$ cat src/rtl/iir_coeff_sequencer_if.sv
// Coefficient write channel into the IIR coefficient sequencer.
// The master drives the request; the slave (the sequencer) returns wr_ready.
interface iir_coeff_sequencer_if #(
    parameter int unsigned ADDR_WIDTH  = 3,
    parameter int unsigned COEFF_WIDTH = 8
) ();
    logic                   wr_valid;
    logic                   wr_ready;
    logic [ADDR_WIDTH-1:0]  wr_addr;
    logic [COEFF_WIDTH-1:0] wr_data;

    modport master (output wr_valid, output wr_addr, output wr_data, input wr_ready);
    modport slave  (input wr_valid, input wr_addr, input wr_data, output wr_ready);
endinterface

$ cat src/rtl/iir_coeff_sequencer.sv
// Shadow/active coefficient banks for the IIR filter. A commit is applied at a sample
// boundary, after which the filter is held in reset for FLUSH_CYCLES cycles.
module iir_coeff_sequencer #(
    parameter int unsigned M            = 2,
    parameter int unsigned COEFF_WIDTH  = 8,
    parameter int unsigned ADDR_WIDTH   = 3,
    parameter int unsigned FLUSH_CYCLES = 4
) (
    input  logic                         clk,
    input  logic                         rst,
    iir_coeff_sequencer_if.slave         wr,
    input  logic                         commit,
    input  logic                         sample_en,
    output logic [COEFF_WIDTH*(M+1)-1:0] packed_b_coeffs,
    output logic [COEFF_WIDTH*M-1:0]     packed_a_coeffs,
    output logic                         iir_rst_n,
    output logic                         busy,
    output logic                         commit_done,
    output logic                         addr_err
);
    localparam int unsigned N          = M + 1;
    localparam int unsigned NUM_COEFFS = N + M;
    localparam int unsigned B_W        = COEFF_WIDTH * N;
    localparam int unsigned A_W        = COEFF_WIDTH * M;
    localparam int unsigned CNT_W      = $clog2(FLUSH_CYCLES + 1);

    typedef enum logic [1:0] {ST_IDLE, ST_ARMED, ST_FLUSH} state_t;

    state_t           state_q, state_d;
    logic [CNT_W-1:0] cnt_q, cnt_d;
    logic             reset_flush_q, reset_flush_d;
    logic [B_W-1:0]   shadow_b_q, shadow_b_d, active_b_q, active_b_d;
    logic [A_W-1:0]   shadow_a_q, shadow_a_d, active_a_q, active_a_d;
    logic             wr_ready_q, wr_ready_d;
    logic             iir_rst_n_q, iir_rst_n_d;
    logic             busy_q, busy_d;
    logic             commit_done_q, commit_done_d;
    logic             addr_err_q, addr_err_d;
    logic             wr_fire;
    int unsigned      addr_i;

    // State and output registers; reset lands in a flush that reports no commit_done
    always_ff @(posedge clk) begin
        if (rst) begin
            state_q       <= ST_FLUSH;
            cnt_q         <= CNT_W'(FLUSH_CYCLES);
            reset_flush_q <= 1'b1;
            shadow_b_q    <= '0;
            shadow_a_q    <= '0;
            active_b_q    <= '0;
            active_a_q    <= '0;
            wr_ready_q    <= 1'b0;
            iir_rst_n_q   <= 1'b0;
            busy_q        <= 1'b1;
            commit_done_q <= 1'b0;
            addr_err_q    <= 1'b0;
        end else begin
            state_q       <= state_d;
            cnt_q         <= cnt_d;
            reset_flush_q <= reset_flush_d;
            shadow_b_q    <= shadow_b_d;
            shadow_a_q    <= shadow_a_d;
            active_b_q    <= active_b_d;
            active_a_q    <= active_a_d;
            wr_ready_q    <= wr_ready_d;
            iir_rst_n_q   <= iir_rst_n_d;
            busy_q        <= busy_d;
            commit_done_q <= commit_done_d;
            addr_err_q    <= addr_err_d;
        end
    end

    // Next-state and next-output logic
    always_comb begin
        state_d       = state_q;
        cnt_d         = cnt_q;
        reset_flush_d = reset_flush_q;
        shadow_b_d    = shadow_b_q;
        shadow_a_d    = shadow_a_q;
        active_b_d    = active_b_q;
        active_a_d    = active_a_q;
        wr_ready_d    = wr_ready_q;
        iir_rst_n_d   = iir_rst_n_q;
        busy_d        = busy_q;
        commit_done_d = 1'b0;
        addr_err_d    = 1'b0;
        addr_i        = 32'(wr.wr_addr);
        wr_fire       = wr.wr_valid & wr_ready_q;

        // wr_ready is only high in IDLE, so writes never land outside it
        if (wr_fire) begin
            if (addr_i >= NUM_COEFFS) begin
                addr_err_d = 1'b1;
            end
            for (int unsigned t = 0; t < N; t++) begin
                if (addr_i == t) shadow_b_d[COEFF_WIDTH*t +: COEFF_WIDTH] = wr.wr_data;
            end
            for (int unsigned t = 0; t < M; t++) begin
                if (addr_i == N + t) shadow_a_d[COEFF_WIDTH*t +: COEFF_WIDTH] = wr.wr_data;
            end
        end

        case (state_q)
            ST_IDLE: begin
                if (commit) begin
                    state_d    = ST_ARMED;
                    wr_ready_d = 1'b0;
                    busy_d     = 1'b1;
                end
            end
            ST_ARMED: begin
                if (sample_en) begin
                    active_b_d    = shadow_b_q;
                    active_a_d    = shadow_a_q;
                    state_d       = ST_FLUSH;
                    cnt_d         = CNT_W'(FLUSH_CYCLES);
                    reset_flush_d = 1'b0;
                    iir_rst_n_d   = 1'b0;
                end
            end
            ST_FLUSH: begin
                if (cnt_q == CNT_W'(1)) begin
                    state_d       = ST_IDLE;
                    wr_ready_d    = 1'b1;
                    busy_d        = 1'b0;
                    iir_rst_n_d   = 1'b1;
                    commit_done_d = ~reset_flush_q;
                end else begin
                    cnt_d = cnt_q - CNT_W'(1);
                end
            end
            default: begin
                state_d     = ST_IDLE;
                wr_ready_d  = 1'b1;
                busy_d      = 1'b0;
                iir_rst_n_d = 1'b1;
            end
        endcase
    end

    assign wr.wr_ready       = wr_ready_q;
    assign packed_b_coeffs   = active_b_q;
    assign packed_a_coeffs   = active_a_q;
    assign iir_rst_n         = iir_rst_n_q;
    assign busy              = busy_q;
    assign commit_done       = commit_done_q;
    assign addr_err          = addr_err_q;
endmodule

$ cat src/flat_wrapper.sv
// flat-port wrapper written by rule: the top's interface ports become plain ports
module iir_coeff_sequencer_flat 
#(
    parameter int unsigned M            = 2,
    parameter int unsigned COEFF_WIDTH  = 8,
    parameter int unsigned ADDR_WIDTH   = 3,
    parameter int unsigned FLUSH_CYCLES = 4
)
  (clk, rst, commit, sample_en, packed_b_coeffs, packed_a_coeffs, iir_rst_n, busy, commit_done, addr_err, wr_wr_valid, wr_wr_addr, wr_wr_data, wr_wr_ready);
  iir_coeff_sequencer_if #(.ADDR_WIDTH(ADDR_WIDTH), .COEFF_WIDTH(COEFF_WIDTH)) wr_i ();
  input  logic clk;
  input  logic rst;
  input  logic commit;
  input  logic sample_en;
  output logic [COEFF_WIDTH*(M+1)-1:0] packed_b_coeffs;
  output logic [COEFF_WIDTH*M-1:0] packed_a_coeffs;
  output logic iir_rst_n;
  output logic busy;
  output logic commit_done;
  output logic addr_err;
  input wire logic [$bits(wr_i.wr_valid)-1:0] wr_wr_valid;
  input wire logic [$bits(wr_i.wr_addr)-1:0] wr_wr_addr;
  input wire logic [$bits(wr_i.wr_data)-1:0] wr_wr_data;
  output wire logic [$bits(wr_i.wr_ready)-1:0] wr_wr_ready;
  assign wr_i.wr_valid = wr_wr_valid;
  assign wr_i.wr_addr = wr_wr_addr;
  assign wr_i.wr_data = wr_wr_data;
  assign wr_wr_ready = wr_i.wr_ready;
  iir_coeff_sequencer #(.M(M), .COEFF_WIDTH(COEFF_WIDTH), .ADDR_WIDTH(ADDR_WIDTH), .FLUSH_CYCLES(FLUSH_CYCLES)) u_core (.clk(clk), .rst(rst), .wr(wr_i), .commit(commit), .sample_en(sample_en), .packed_b_coeffs(packed_b_coeffs), .packed_a_coeffs(packed_a_coeffs), .iir_rst_n(iir_rst_n), .busy(busy), .commit_done(commit_done), .addr_err(addr_err));
endmodule
$ cat config.mk
export PLATFORM = asap7
export DESIGN_NAME = iir_coeff_sequencer_flat
export DESIGN_NICKNAME = d
export VERILOG_FILES = /design/src/rtl/iir_coeff_sequencer_if.sv /design/src/rtl/iir_coeff_sequencer.sv /design/src/flat_wrapper.sv
export SDC_FILE = /design/constraint.sdc
export NUM_CORES = 1
export LEC_CHECK = 0
export ABC_AREA = 1
export ABC_CLOCK_PERIOD_IN_PS = 330
export BUFFER_PORTS_ARGS = -buffer_cell BUFx2_ASAP7_75t_R
export CORE_MARGIN = 1.5
export CORE_UTILIZATION = 60
export CORNER = BC
export CTS_CLUSTER_DIAMETER = 20
export DETAILED_ROUTE_END_ITERATION = 12
export HOLD_SLACK_MARGIN = 12.0
export PLACE_DENSITY = 0.85
export SYNTH_ARGS = -nofsm -noshare
export SYNTH_HDL_FRONTEND = slang
export SYNTH_SLANG_ARGS = --single-unit
$ cat constraint.sdc
# times in ps, capacitances in fF
create_clock -name clk -period 330 [get_ports clk]
set_input_delay 33 -clock clk [delete_from_list [all_inputs] [get_ports clk]]
set_output_delay 33 -clock clk [all_outputs]
set_load 2 [all_outputs]
### Yosys cells after proc, flatten, opt, wreduce, memory -nomap -nowiden

Cells that the tools add are included.

| word-level totals | value |
|---|---|
| register bits after elaboration | 91 |
| word-level logic and storage cells | 66 |
| output and inout bits | 45 |

| operators by class | value |
|---|---|
| add/subtract/negate cells | 1 |
| reductions and logical operators | 15 |
| mux-type cells | 16 |
| equal/unequal tests | 11 |
| magnitude comparators | 1 |
| bitwise operators | 7 |

Operators with widths:

| operator | count |
|---|---|
| 2-bit AND reduction | 6 |
| 3-bit AND reduction | 4 |
| 1-bit case mux with 3 select lines | 3 |
| 3-bit by 1-bit == test with 1-bit output, second input constant | 2 |
| 3-bit by 2-bit == test with 1-bit output, second input constant | 2 |
| 1-bit 2-to-1 mux | 6 |
| 2-bit 2-to-1 mux | 3 |
| 3-bit 2-to-1 mux | 2 |
| 2-bit inequality test, second input constant | 3 |
| 1-bit NOT | 6 |
| 2-bit case mux with 3 select lines | 1 |
| 3-bit case mux with 2 select lines | 1 |
| 3-bit == test, second input constant | 1 |
| 3-bit greater-or-equal comparator, second input constant | 1 |
| 3-bit zero test | 1 |
| 3-bit OR reduction | 1 |
| 3-bit by 1-bit subtractor with 3-bit output, second input constant | 1 |
| 2-bit by 1-bit == test with 1-bit output, second input constant | 1 |
| 2-bit == test, second input constant | 1 |
| 2-bit zero test | 1 |
| 2-bit by 1-bit inequality test with 1-bit output, second input constant | 1 |
| 2-bit nonzero test | 1 |
| 2-bit OR reduction | 1 |
| 1-bit bitwise AND | 1 |

### Logic depth before layout (Yosys ltp)

Gate-level depths: netlist of the first run.

| depth | value |
|---|---|
| depth in word-level cells | 3 |
| depth in mapped cells | 7 |
| mapped depth without buffers | 6 |

### Least setup slack after synthesis of the first run

Ideal clock, no wire load.

| path | value |
|---|---|
| path type | register -> register |
| start point | register u_core.wr_ready_q (netlist: u_core.wr.wr_ready) |
| end point | register u_core.shadow_b_q[3] |
| stages on the path, launching flop included | 8 |
| library setup time | 15.4 ps |
| clock period less this slack | 163.1 ps |
| required time | 314.6 ps |
| slack | 166.9 ps |
| arrival time | 147.7 ps |
| cells stage by stage | DFFHQNx1 > INVx4 > NAND2x2 > NOR2x2 > NAND2x2 > BUFx6f > OAI21x1 > NOR2x2 |

| on the way | value |
|---|---|
| longest elaborated chain between the ends | 2 |

Ends and longest elaborated chain:

| item | line | RTL |
|---|---|---|
| from (decl) | iir_coeff_sequencer.sv:34 | `logic wr_ready_q, wr_ready_d;` |
| from (signal assigned) | iir_coeff_sequencer.sv:65 | `wr_ready_q <= wr_ready_d;` |
| 1-bit bitwise AND | iir_coeff_sequencer.sv:88 | `wr_fire = wr.wr_valid & wr_ready_q;` |
| 2-bit AND reduction (no source line) | -- |  |
| to (signal assigned) | iir_coeff_sequencer.sv:61 | `shadow_b_q <= shadow_b_d;` |
| to (decl) | iir_coeff_sequencer.sv:32 | `logic [B_W-1:0] shadow_b_q, shadow_b_d, active_b_q, active_b_d;` |

Every way passes these cells.
A chain may end at the register's enable or synchronous reset.

### Final worst setup path of the first run

| path | value |
|---|---|
| start point | register u_core.wr_ready_q (netlist: u_core.wr.wr_ready) |
| end point | register u_core.shadow_b_q[7] |

The elaborated chain is that of the path after synthesis.

==> results of run 1 <==
## power by group
group	internal (mW)	leakage [nW]	switching, mW
sequential	0.446	14.9	0.0218
clock	0.155	1.84	0.150
combinational	0.0546	22.9	0.0980
total	0.656	39.6	0.269
## worst min path at each step
stage | endpoint | from | depth (start not counted) | slack, ps
floorplan | u_core.reset_flush_q | u_core.reset_flush_q | 1 | 34
global placement | u_core.reset_flush_q | u_core.reset_flush_q | 1 | 35
detailed placement | u_core.reset_flush_q | u_core.reset_flush_q | 1 | 35
CTS | u_core.addr_err | wr_wr_valid | 4 | 16
global route | u_core.addr_err | wr_wr_valid | 4 | 15
finish | u_core.addr_err | wr_wr_valid | 4 | 17
## cell type report
type | instances | area [um2]
Fill cell | 474 | 28.31
Multi-Input combinational cell | 251 | 26.56
Sequential cell | 91 | 26.54
Timing Repair Buffer | 84 | 6.284
Inverter | 79 | 3.558
Tap cell | 72 | 2.100
Clock buffer | 14 | 1.954
Clock inverter | 2 | 0.2187
## stage by stage
stage / hold slack [ps] / util [%]
5_1_grt: 15.08 / 70.36
4_1_cts: 16.23 / 70.36
3_3_place_gp: 35.01 / 66.48
6_report: 17.26 / 70.36
2_1_floorplan: 33.94 / -
3_5_place_dp: 34.98 / 66.48
## cell usage in the layout, fill, tap and decap left out, types with 11 or more instances in the layout
cell / instances
BUFx2: 91
INVx1: 74
OR4x1: 16
AND2x2: 16
DFFHQNx1: 91
NOR2x2: 11
NAND2x1: 15
AO21x1: 60
OAI21x1: 29
AOI21x1: 74
## logic make-up after synthesis
logic type      Yosys count
compound gates          166
buf+inv                 104
flops                    91
simple gates             85
## what timing repair did
item | in CTS | in global routing
hold endpoints to repair | 13 | 0
gates resized for setup | 0 | 0
setup buffers | 0 | 0
hold buffers | 21 | 0
## registers in the layout, summed over array words and instances (netlist names)
| signal | count |
|---|---|
| u_core.cnt_q | 3 |
| u_core.reset_flush_q | 1 |
| u_core.addr_err | 1 |
| u_core.wr.wr_ready | 1 |
| u_core.shadow_b_q | 24 |
| u_core.packed_a_coeffs | 16 |
| u_core.commit_done | 1 |
| u_core.packed_b_coeffs | 24 |
| u_core.busy | 1 |
| u_core.state_q | 2 |
| u_core.iir_rst_n | 1 |
| u_core.shadow_a_q | 16 |
## worst max-delay path: cells and delay by family, from the launching register on
kind / cells / cell delay [ps]
AO/OA/AOI/OAI: 1 / 18
buffers and inverters: 1 / 11
flip-flops: 1 / 55
AND/OR/NAND/NOR: 4 / 112
## layer usage
layer,global-route usage [%],routed length [um]
M4,2.430,78
M3,14.72,476
M5,2.549,36
M6,0,0
M7,0,0
M2,17.18,401
==> summary.md, run 1 <==
| Metric | Value |
|---|---|
| Status | completed |
| WL per Instance | 1.675 um |
| Routed wire length | 993 um |
| TritonCTS sink count | 91 |
| Pins over their slew limit | 0 |
| Vias/cell | 6.531 |
| ANT nets after route | 0 |
| Maxcap violations | 0 |
| Share of cells above drive strength 1 | 26.68% |
| Post-synthesis compound-gate area fraction | 30.08% |
| Site row count | 36 |
| Root buf cell | BUFx2 |
| Worst slack, placed | 126.8 ps |
| RSZ-0062 raised after global routing | no |
| Die ar. | 166.1 um2 |
| Synth area leaders | DFFHQNx1 (45%), AOI21x1 (15%), AO21x1 (8.9%) |
| Syn Nets | 462 |
| Cells along the critical path | INVx4, NAND2x2, NOR2x2, NAND2x2, OAI21x1, NOR2x2 |
| Max clock buf depth | 2 |
| Most numerous cell in the Yosys netlist | DFFHQNx1 |
| 1st-iter DRT viols | 95 |
| Post-Layout Cell Count | 593 |
| Min setup slack post-route | 119.1 ps |
| Setup CP Type | reg -> reg |
| Vias | 3,873 |
| Pwr per Cell Area | 13,760 nW/um2 |
| Num CTS Buffers | 9 |
| Buffers on Ports | 60 |
| Die width | 12.89 um |
| Largest area contributor in the netlist | DFFHQNx1 |
| Reg2Reg Capture Point | u_core.shadow_b_q[7] |
| Final Instance Area | 67.21 um2 |
| CP arrival | 251 ps |
| #FFs+latches synth | 91 |
| Vias in the first global route | 3,601 |
| GR Util All Layers | 7.557% |
| Avg Cell Area, Syn | 0.1315 um2 |
| Slowest CP cell | DFFHQNx1 |
| Final Hold Viols | 0 |
| Synthesized instance count | 446 |
| Initial core utilization | 61.40% |
| Dpl cells | 556 |
| CP Max Fanout | 17 |
| Simple-Gate Fraction of Synth Area | 15.21% |
| CP Launch Type | register |
| Yosys warnings | 1 |
| Overall Power | 925.1 uW |
| Final Skew | 5.380 ps |
| Post-synth ARST share | 0% |
| Total grt overflow | 0 |
| Die Y | 12.89 um |
| CP endpoint | u_core.shadow_b_q[7] |
| Core region area | 95.53 um2 |
| H-tree lvl count | 3 |
| P_leak | 39.63 nW |
| Worst reg2reg path depth | 6 |
| FF-to-FF Start | u_core.wr.wr_ready |
| Part of the cycle the worst path needs | 63.91% |
| Yosys cell types | 22 |
| Highest Clock Rate | 4742 MHz |
| Antenna cells | 0 |
| R2r setup slk | 119 ps |
| Largest net degree at the start of global routing | 60 |
| Area after DPL | 63.51 um2 |
| First-pass GRT wire length | 1657 um |
| CP endpoint kind | register |
| Total I/O pin count | 61 |
| Post-synth top area share | 45.24% |
| Residual DRC | 0 |
| CTS tree | built |
| # nets final | 532 |
| Clock transition at path regs | 32 ps |
| Critical path startpoint | u_core.wr.wr_ready |
| VDD IR max | 4818 uV |
| Setup TNS | 0 ps |
| Most common library cells after synthesis | DFFHQNx1 (91), AOI21x1 (74), INVx1 (74), AO21x1 (60), OAI21x1 (29) |
| Top FF cell, synth | DFFHQNx1 |
| Placer Congestion | 0.5201 |
| Worst skew pair latency | 50 ps |
| Largest family of logic cells by synthesized area | compound AO/OA/AOI/OAI gates |
| Least-Margin Pin Slew | 122.7 ps |
| XOR/XNOR share of the synthesized area | 0% |
| Register area share after synthesis | 45.24% |
| # setup viols final | 0 |
| Pre-Repair DR Iteration Count | 2 |
| Tightest Hold Check Type | in -> reg |
| Dpl hpwl | 702.3 um |
| Worst EP required | 371 ps |
| Tmin final | 210.9 ps |
| Max transition margin | 61.65% |
| Area grow syn2layout | 14.59% |
| Max stage delay on crit path | 55 ps |
| Cell area after synthesis | 58.66 um2 |
| Area share of fa/ha/maj cells after synthesis | 0% |
No activity file was read; power rests on OpenSTA's default activity.
==> inputs of run 2 (changes only) <==
--- a/config.mk
+++ b/config.mk
@@ -6,15 +6,15 @@
 export NUM_CORES = 1
 export LEC_CHECK = 0
 export ABC_AREA = 1
-export ABC_CLOCK_PERIOD_IN_PS = 330
+export ABC_CLOCK_PERIOD_IN_PS = 190
 export BUFFER_PORTS_ARGS = -buffer_cell BUFx2_ASAP7_75t_R
 export CORE_MARGIN = 1.5
-export CORE_UTILIZATION = 60
+export CORE_UTILIZATION = 52
 export CORNER = BC
 export CTS_CLUSTER_DIAMETER = 20
 export DETAILED_ROUTE_END_ITERATION = 12
 export HOLD_SLACK_MARGIN = 12.0
-export PLACE_DENSITY = 0.85
+export PLACE_DENSITY = 0.78
 export SYNTH_ARGS = -nofsm -noshare
 export SYNTH_HDL_FRONTEND = slang
 export SYNTH_SLANG_ARGS = --single-unit
==> constraint.sdc (replaced) <==
# times in ps, capacitances in fF
create_clock -name clk -period 190 [get_ports clk]
set_input_delay 19 -clock clk [delete_from_list [all_inputs] [get_ports clk]]
set_output_delay 19 -clock clk [all_outputs]
set_load 2 [all_outputs]
==> summary.md, run 2 (synthesis results as in run 1) <==
| Metric | Value |
|---|---|
| Vias/cell | 6.421 |
| Worst slack, placed | 20.82 ps |
| Commonest non-fill, non-tap cell in the layout | BUFx2 |
| Antenna cells | 0 |
| H-tree lvl count | 3 |
| Die ar. | 185.5 um2 |
| Worst reg2reg path depth | 5 |
| Cells along the critical path | INVx1, NAND3x1, BUFx3, AO21x1, AOI21x1 |
| Tightest Hold Check Type | in -> reg |
| Routed length on M3 | 517 um |
| Status | completed |
| Hold Crit Start | wr_wr_addr[1] |
| CP arrival | 213 ps |
| Total grt overflow | 0 |
| Worst EP required | 228 ps |
| R2r setup slk | 14 ps |
| Postcts setup bufs | 0 |
| Worst skew pair latency | 49 ps |
| P_leak | 40.84 nW |
| # nets final | 559 |
| Min setup slack post-route | 14.31 ps |
| Tmin final | 175.7 ps |
| Register area | 26.54 um2 |
| Overall Power | 1.540 mW |
| Fillers | 563 |
| Area grow syn2layout | 17.57% |
| Max transition margin | 71.80% |
| Setup TNS | 0 ps |
| Area of the multi-input gates | 26.56 um2 |
| WL per Instance | 1.713 um |
| 1st-iter DRT viols | 113 |
| Final Skew | 4.481 ps |
| Max stage delay on crit path | 49 ps |
| WL M4 | 73 um |
| Core region area | 108.6 um2 |
| Reg2Reg Capture Point | u_core.packed_b_coeffs[21] |
| Initial core utilization | 54.01% |
| First-pass GRT wire length | 1799 um |
| Buffers on Ports | 60 |
| VDD IR max | 10,380 uV |
| Die width | 13.62 um |
| RSZ-0062 raised after global routing | no |
| TritonCTS sink count | 91 |
| Total I/O pin count | 61 |
| Least-Margin Pin Slew | 90.25 ps |
| Maxcap violations | 0 |
| Share of cells above drive strength 1 | 30.29% |
| Largest net degree at the start of global routing | 38 |
| Final Hold Viols | 0 |
| Clock transition at path regs | 32 ps |
| Highest Clock Rate | 5692 MHz |
| Root buf cell | BUFx2 |
| Hold path depth | 4 |
| # setup viols final | 0 |
| GR Util All Layers | 7.407% |
| Setup CP Type | reg -> reg |
| Max clock buf depth | 2 |
| Pins over their slew limit | 0 |
| Dpl hpwl | 758 um |
| CP Launch Type | register |
| Pwr per Cell Area | 22,330 nW/um2 |
| Vias | 4,007 |
| FF-to-FF Start | u_core.state_q[0] |
| Pre-Repair DR Iteration Count | 2 |
| Most frequent cells in the layout | BUFx2 (112), DFFHQNx1 (91), INVx1 (74), AOI21x1 (74), AO21x1 (60) |
| Residual DRC | 0 |
| CTS tree | built |
| CP Max Fanout | 25 |
| Part of the cycle the worst path needs | 92.47% |
| Vias in the first global route | 3,908 |
| Routed wire length | 1069 um |
| Num CTS Buffers | 9 |
| ANT nets after route | 0 |
| Worst hold endpoint | u_core.shadow_b_q[16] |
| M2 wire length | 432 um |
| CP endpoint kind | register |
| Site row count | 38 |
| Slowest CP cell | DFFHQNx1 |
| Placer Congestion | 0.5321 |
| Die Y | 13.62 um |
-- run 2: cell count changes in the layout (fill, tap and decap cells not counted), sizes merged --
cell | before | now
BUF | 98 | 125
-- run 2: through the flow --
| step | cell area (um2) | hold WS (ps) | util (%) | cells |
|---|---|---|---|---|
| 2_1_floorplan | 58.66 | 23.23 | - | 446 |
| 3_3_place_gp | 64.33 | 35.02 | 59.24 | 568 |
| 3_5_place_dp | 64.33 | 35.30 | 59.24 | 568 |
| 4_1_cts | 68.96 | 12.62 | 63.51 | 624 |
| 5_1_grt | 68.96 | 12.04 | 63.51 | 624 |
| 6_report | 68.96 | 14.68 | 63.51 | 624 |
-- run 2: timing repair --
item                                   CTS  global route
hold buffers                            40             0
endpoints found under the hold margin   49             0
gates resized for setup                  0             0
-- run 2: power breakdown --
group | switching (mW) | leakage [nW] | internal (mW) | total [mW]
Sequential | 0.0383 | 14.9 | 0.775 | 0.813
Clock | 0.246 | 1.34 | 0.197 | 0.443
Combinational | 0.174 | 24.6 | 0.110 | 0.284
-- run 2: worst max path at each step --
stage	from	end	slack [ps]	cells after the start
2_1_floorplan	u_core.wr.wr_ready	u_core.shadow_b_q[3]	27	7
3_3_place_gp	u_core.state_q[0]	u_core.busy	25	5
3_5_place_dp	u_core.state_q[0]	u_core.busy	21	5
4_1_cts	u_core.state_q[0]	u_core.packed_b_coeffs[21]	19	5
5_1_grt	u_core.state_q[0]	u_core.packed_b_coeffs[23]	10	5
6_report	u_core.state_q[0]	u_core.packed_b_coeffs[21]	14	5
-- run 2: final cells by class --
class                           instances  share of cell area, %
Tap cell                               76                  3.214
Clock inverter                          2                 0.2537
Inverter                               79                  5.159
Clock buffer                           14                  2.241
Timing Repair Buffer                  111                  12.14
Multi-Input combinational cell        251                  38.52
Sequential cell                        91                  38.48
-- run 2: critical path: cells and delay by family (launching register included) --
| family | cells | cell delay [ps] |
|---|---|---|
| flops | 1 | 49 |
| buf+inv | 2 | 48 |
| compound gates | 2 | 36 |
| simple gates | 1 | 20 |
-- run 2: layer usage --
layer	vias to the layer above	track usage, %	part of all wire (%)
M2	2138	16.73	40
M5	0	2.914	4.2
M6	0	0	0
M1	1646	-	-
M4	40	2.209	6.8
M3	183	14.38	48
M7	-	0	0
==> inputs of run 3 (changes only) <==
--- a/config.mk
+++ b/config.mk
@@ -7,14 +7,14 @@
 export LEC_CHECK = 0
 export ABC_AREA = 1
 export ABC_CLOCK_PERIOD_IN_PS = 190
-export BUFFER_PORTS_ARGS = -buffer_cell BUFx2_ASAP7_75t_R
 export CORE_MARGIN = 1.5
-export CORE_UTILIZATION = 52
+export CORE_UTILIZATION = 57
 export CORNER = BC
 export CTS_CLUSTER_DIAMETER = 20
 export DETAILED_ROUTE_END_ITERATION = 12
+export DONT_BUFFER_PORTS = 1
 export HOLD_SLACK_MARGIN = 12.0
-export PLACE_DENSITY = 0.78
+export PLACE_DENSITY = 0.79
 export SYNTH_ARGS = -nofsm -noshare
 export SYNTH_HDL_FRONTEND = slang
 export SYNTH_SLANG_ARGS = --single-unit
==> summary.md, run 3 (synthesis results as in run 1) <==
| Metric | Value |
|---|---|
| 1st-iter DRT viols | 78 |
| Overall Power | 1.537 mW |
| Vias | 3,856 |
| Clock transition at path regs | 32 ps |
| Final Instance Area | 66.54 um2 |
| Most frequent cells in the layout | DFFHQNx1 (91), BUFx2 (80), INVx1 (74), AOI21x1 (74), AO21x1 (60) |
| Routed wire length | 1074 um |
| Num CTS Buffers | 9 |
| H-tree lvl count | 3 |
| Highest Clock Rate | 5385 MHz |
| Hold WS | 14.71 ps |
| GR Util All Layers | 7.688% |
| Die ar. | 172.8 um2 |
| Worst reg2reg path depth | 8 |
| Setup CP Type | in -> reg |
| Part of the cycle the worst path needs | 97.74% |
| Min setup slack post-route | 4.303 ps |
| Largest net degree at the start of global routing | 76 |
| Initial core utilization | 58.14% |
| P_leak | 39.15 nW |
| Antenna cells | 0 |
| Worst slack, placed | 21.77 ps |
| CP endpoint kind | register |
| Hold Crit Start | rst |
| Dpl cells | 501 |
| Placer Congestion | 0.5337 |
| Die width | 13.14 um |
| CP arrival | 226 ps |
| VDD IR max | 7165 uV |
| Site row count | 37 |
| Status | completed |
| Residual DRC | 0 |
| WL per Instance | 1.823 um |
| Post-Layout Cell Count | 589 |
| CP Launch Type | input pin |
| Worst EP required | 230 ps |
| Final Skew | 4.686 ps |
| Core region area | 100.9 um2 |
| Tightest Hold Check Type | in -> reg |
| WL M4 | 78 um |
| First-pass GRT wire length | 1791 um |
| Total grt overflow | 0 |
| CTS tree | built |
| Max clock buf depth | 2 |
| Dpl hpwl | 712 um |
| # nets final | 526 |
| Setup TNS | 0 ps |
| Vias/cell | 6.547 |
| Routed length on M3 | 533 um |
| Maxcap violations | 0 |
| TritonCTS sink count | 91 |
| Root buf cell | BUFx2 |
| RSZ-0062 raised after global routing | no |
| Pre-Repair DR Iteration Count | 4 |
| Total I/O pin count | 61 |
| Final Hold Viols | 0 |
| Vias in the first global route | 3,785 |
| Pwr per Cell Area | 23,100 nW/um2 |
| CP Max Fanout | 75 |
| Worst skew pair latency | 50 ps |
| Reg2Reg Capture Point | u_core.shadow_b_q[5] |
| Area grow syn2layout | 13.45% |
| Buffers on Ports | 0 |
| M2 wire length | 412 um |
| Share of cells above drive strength 1 | 25.83% |
| Die Y | 13.14 um |
| Max transition margin | 54.03% |
| Tmin final | 185.7 ps |
| FF-to-FF Start | u_core.wr.wr_ready |
| CP endpoint | u_core.shadow_b_q[0] |
| Final Util | 65.96% |
| Area after DPL | 59.40 um2 |
| Critical path startpoint | rst |
| R2r setup slk | 6 ps |
| # setup viols final | 0 |
| ANT nets after route | 0 |
| Least-Margin Pin Slew | 147.1 ps |
| Pins over their slew limit | 0 |
| Commonest non-fill, non-tap cell in the layout | DFFHQNx1 |
==> run 3: cell types whose count changed in the layout (fill, tap and decap cells not counted), moves of 2 or more <==
| cell | before | now |
|---|---|---|
| BUFx2 | 112 | 80 |
| INVx6 | 0 | 2 |
| BUFx3 | 9 | 5 |
| BUFx12 | 1 | 3 |
==> run 3: worst min path at each step <==
| stage | slack [ps] | cells after the start | endpoint |
|---|---|---|---|
| 2_1_floorplan | 23 | 2 | u_core.shadow_b_q[0] |
| 3_3_place_gp | 20 | 1 | u_core.state_q[0] |
| 3_5_place_dp | 21 | 1 | u_core.state_q[0] |
| 4_1_cts | 12 | 5 | u_core.shadow_a_q[7] |
| 5_1_grt | 13 | 5 | u_core.shadow_a_q[7] |
| 6_report | 15 | 4 | u_core.state_q[0] |
==> run 3: final cells by class <==
type | instances | area [um2]
Fill cell | 508 | 34.34
Multi-Input combinational cell | 251 | 26.56
Sequential cell | 91 | 26.54
Timing Repair Buffer | 78 | 5.934
Inverter | 79 | 3.572
Tap cell | 74 | 2.158
Clock buffer | 13 | 1.473
Clock inverter | 3 | 0.3062
==> run 3: power breakdown <==
| part | internal (mW) | leakage (nW) | switching, mW |
|---|---|---|---|
| registers | 0.775 | 14.9 | 0.0380 |
| logic | 0.100 | 22.9 | 0.171 |
| clock network | 0.198 | 1.41 | 0.255 |
==> run 3: timing repair <==
item | CTS | global route
hold buffers | 71 | 1
hold endpoints to repair | 91 | 1
setup endpoints to repair | 0 | 1
setup buffers | 0 | 0
==> run 3: metal layers <==
| metal | up-vias | share of wire, % | track usage [%] |
|---|---|---|---|
| M7 | - | 0 | 0 |
| M6 | 0 | 0 | 0 |
| M5 | 2 | 4.5 | 2.985 |
| M4 | 55 | 7.3 | 2.116 |
| M3 | 176 | 50 | 15.57 |
| M2 | 2043 | 38 | 16.71 |
| M1 | 1580 | - | - |
==> run 3: critical path: stages <==
cell	delay [ps]
BUFx2	11
BUFx8	25
INVx3	53
BUFx3	28
OAI21x1	10
BUFx2	19
NOR2x2	6
BUFx2	12
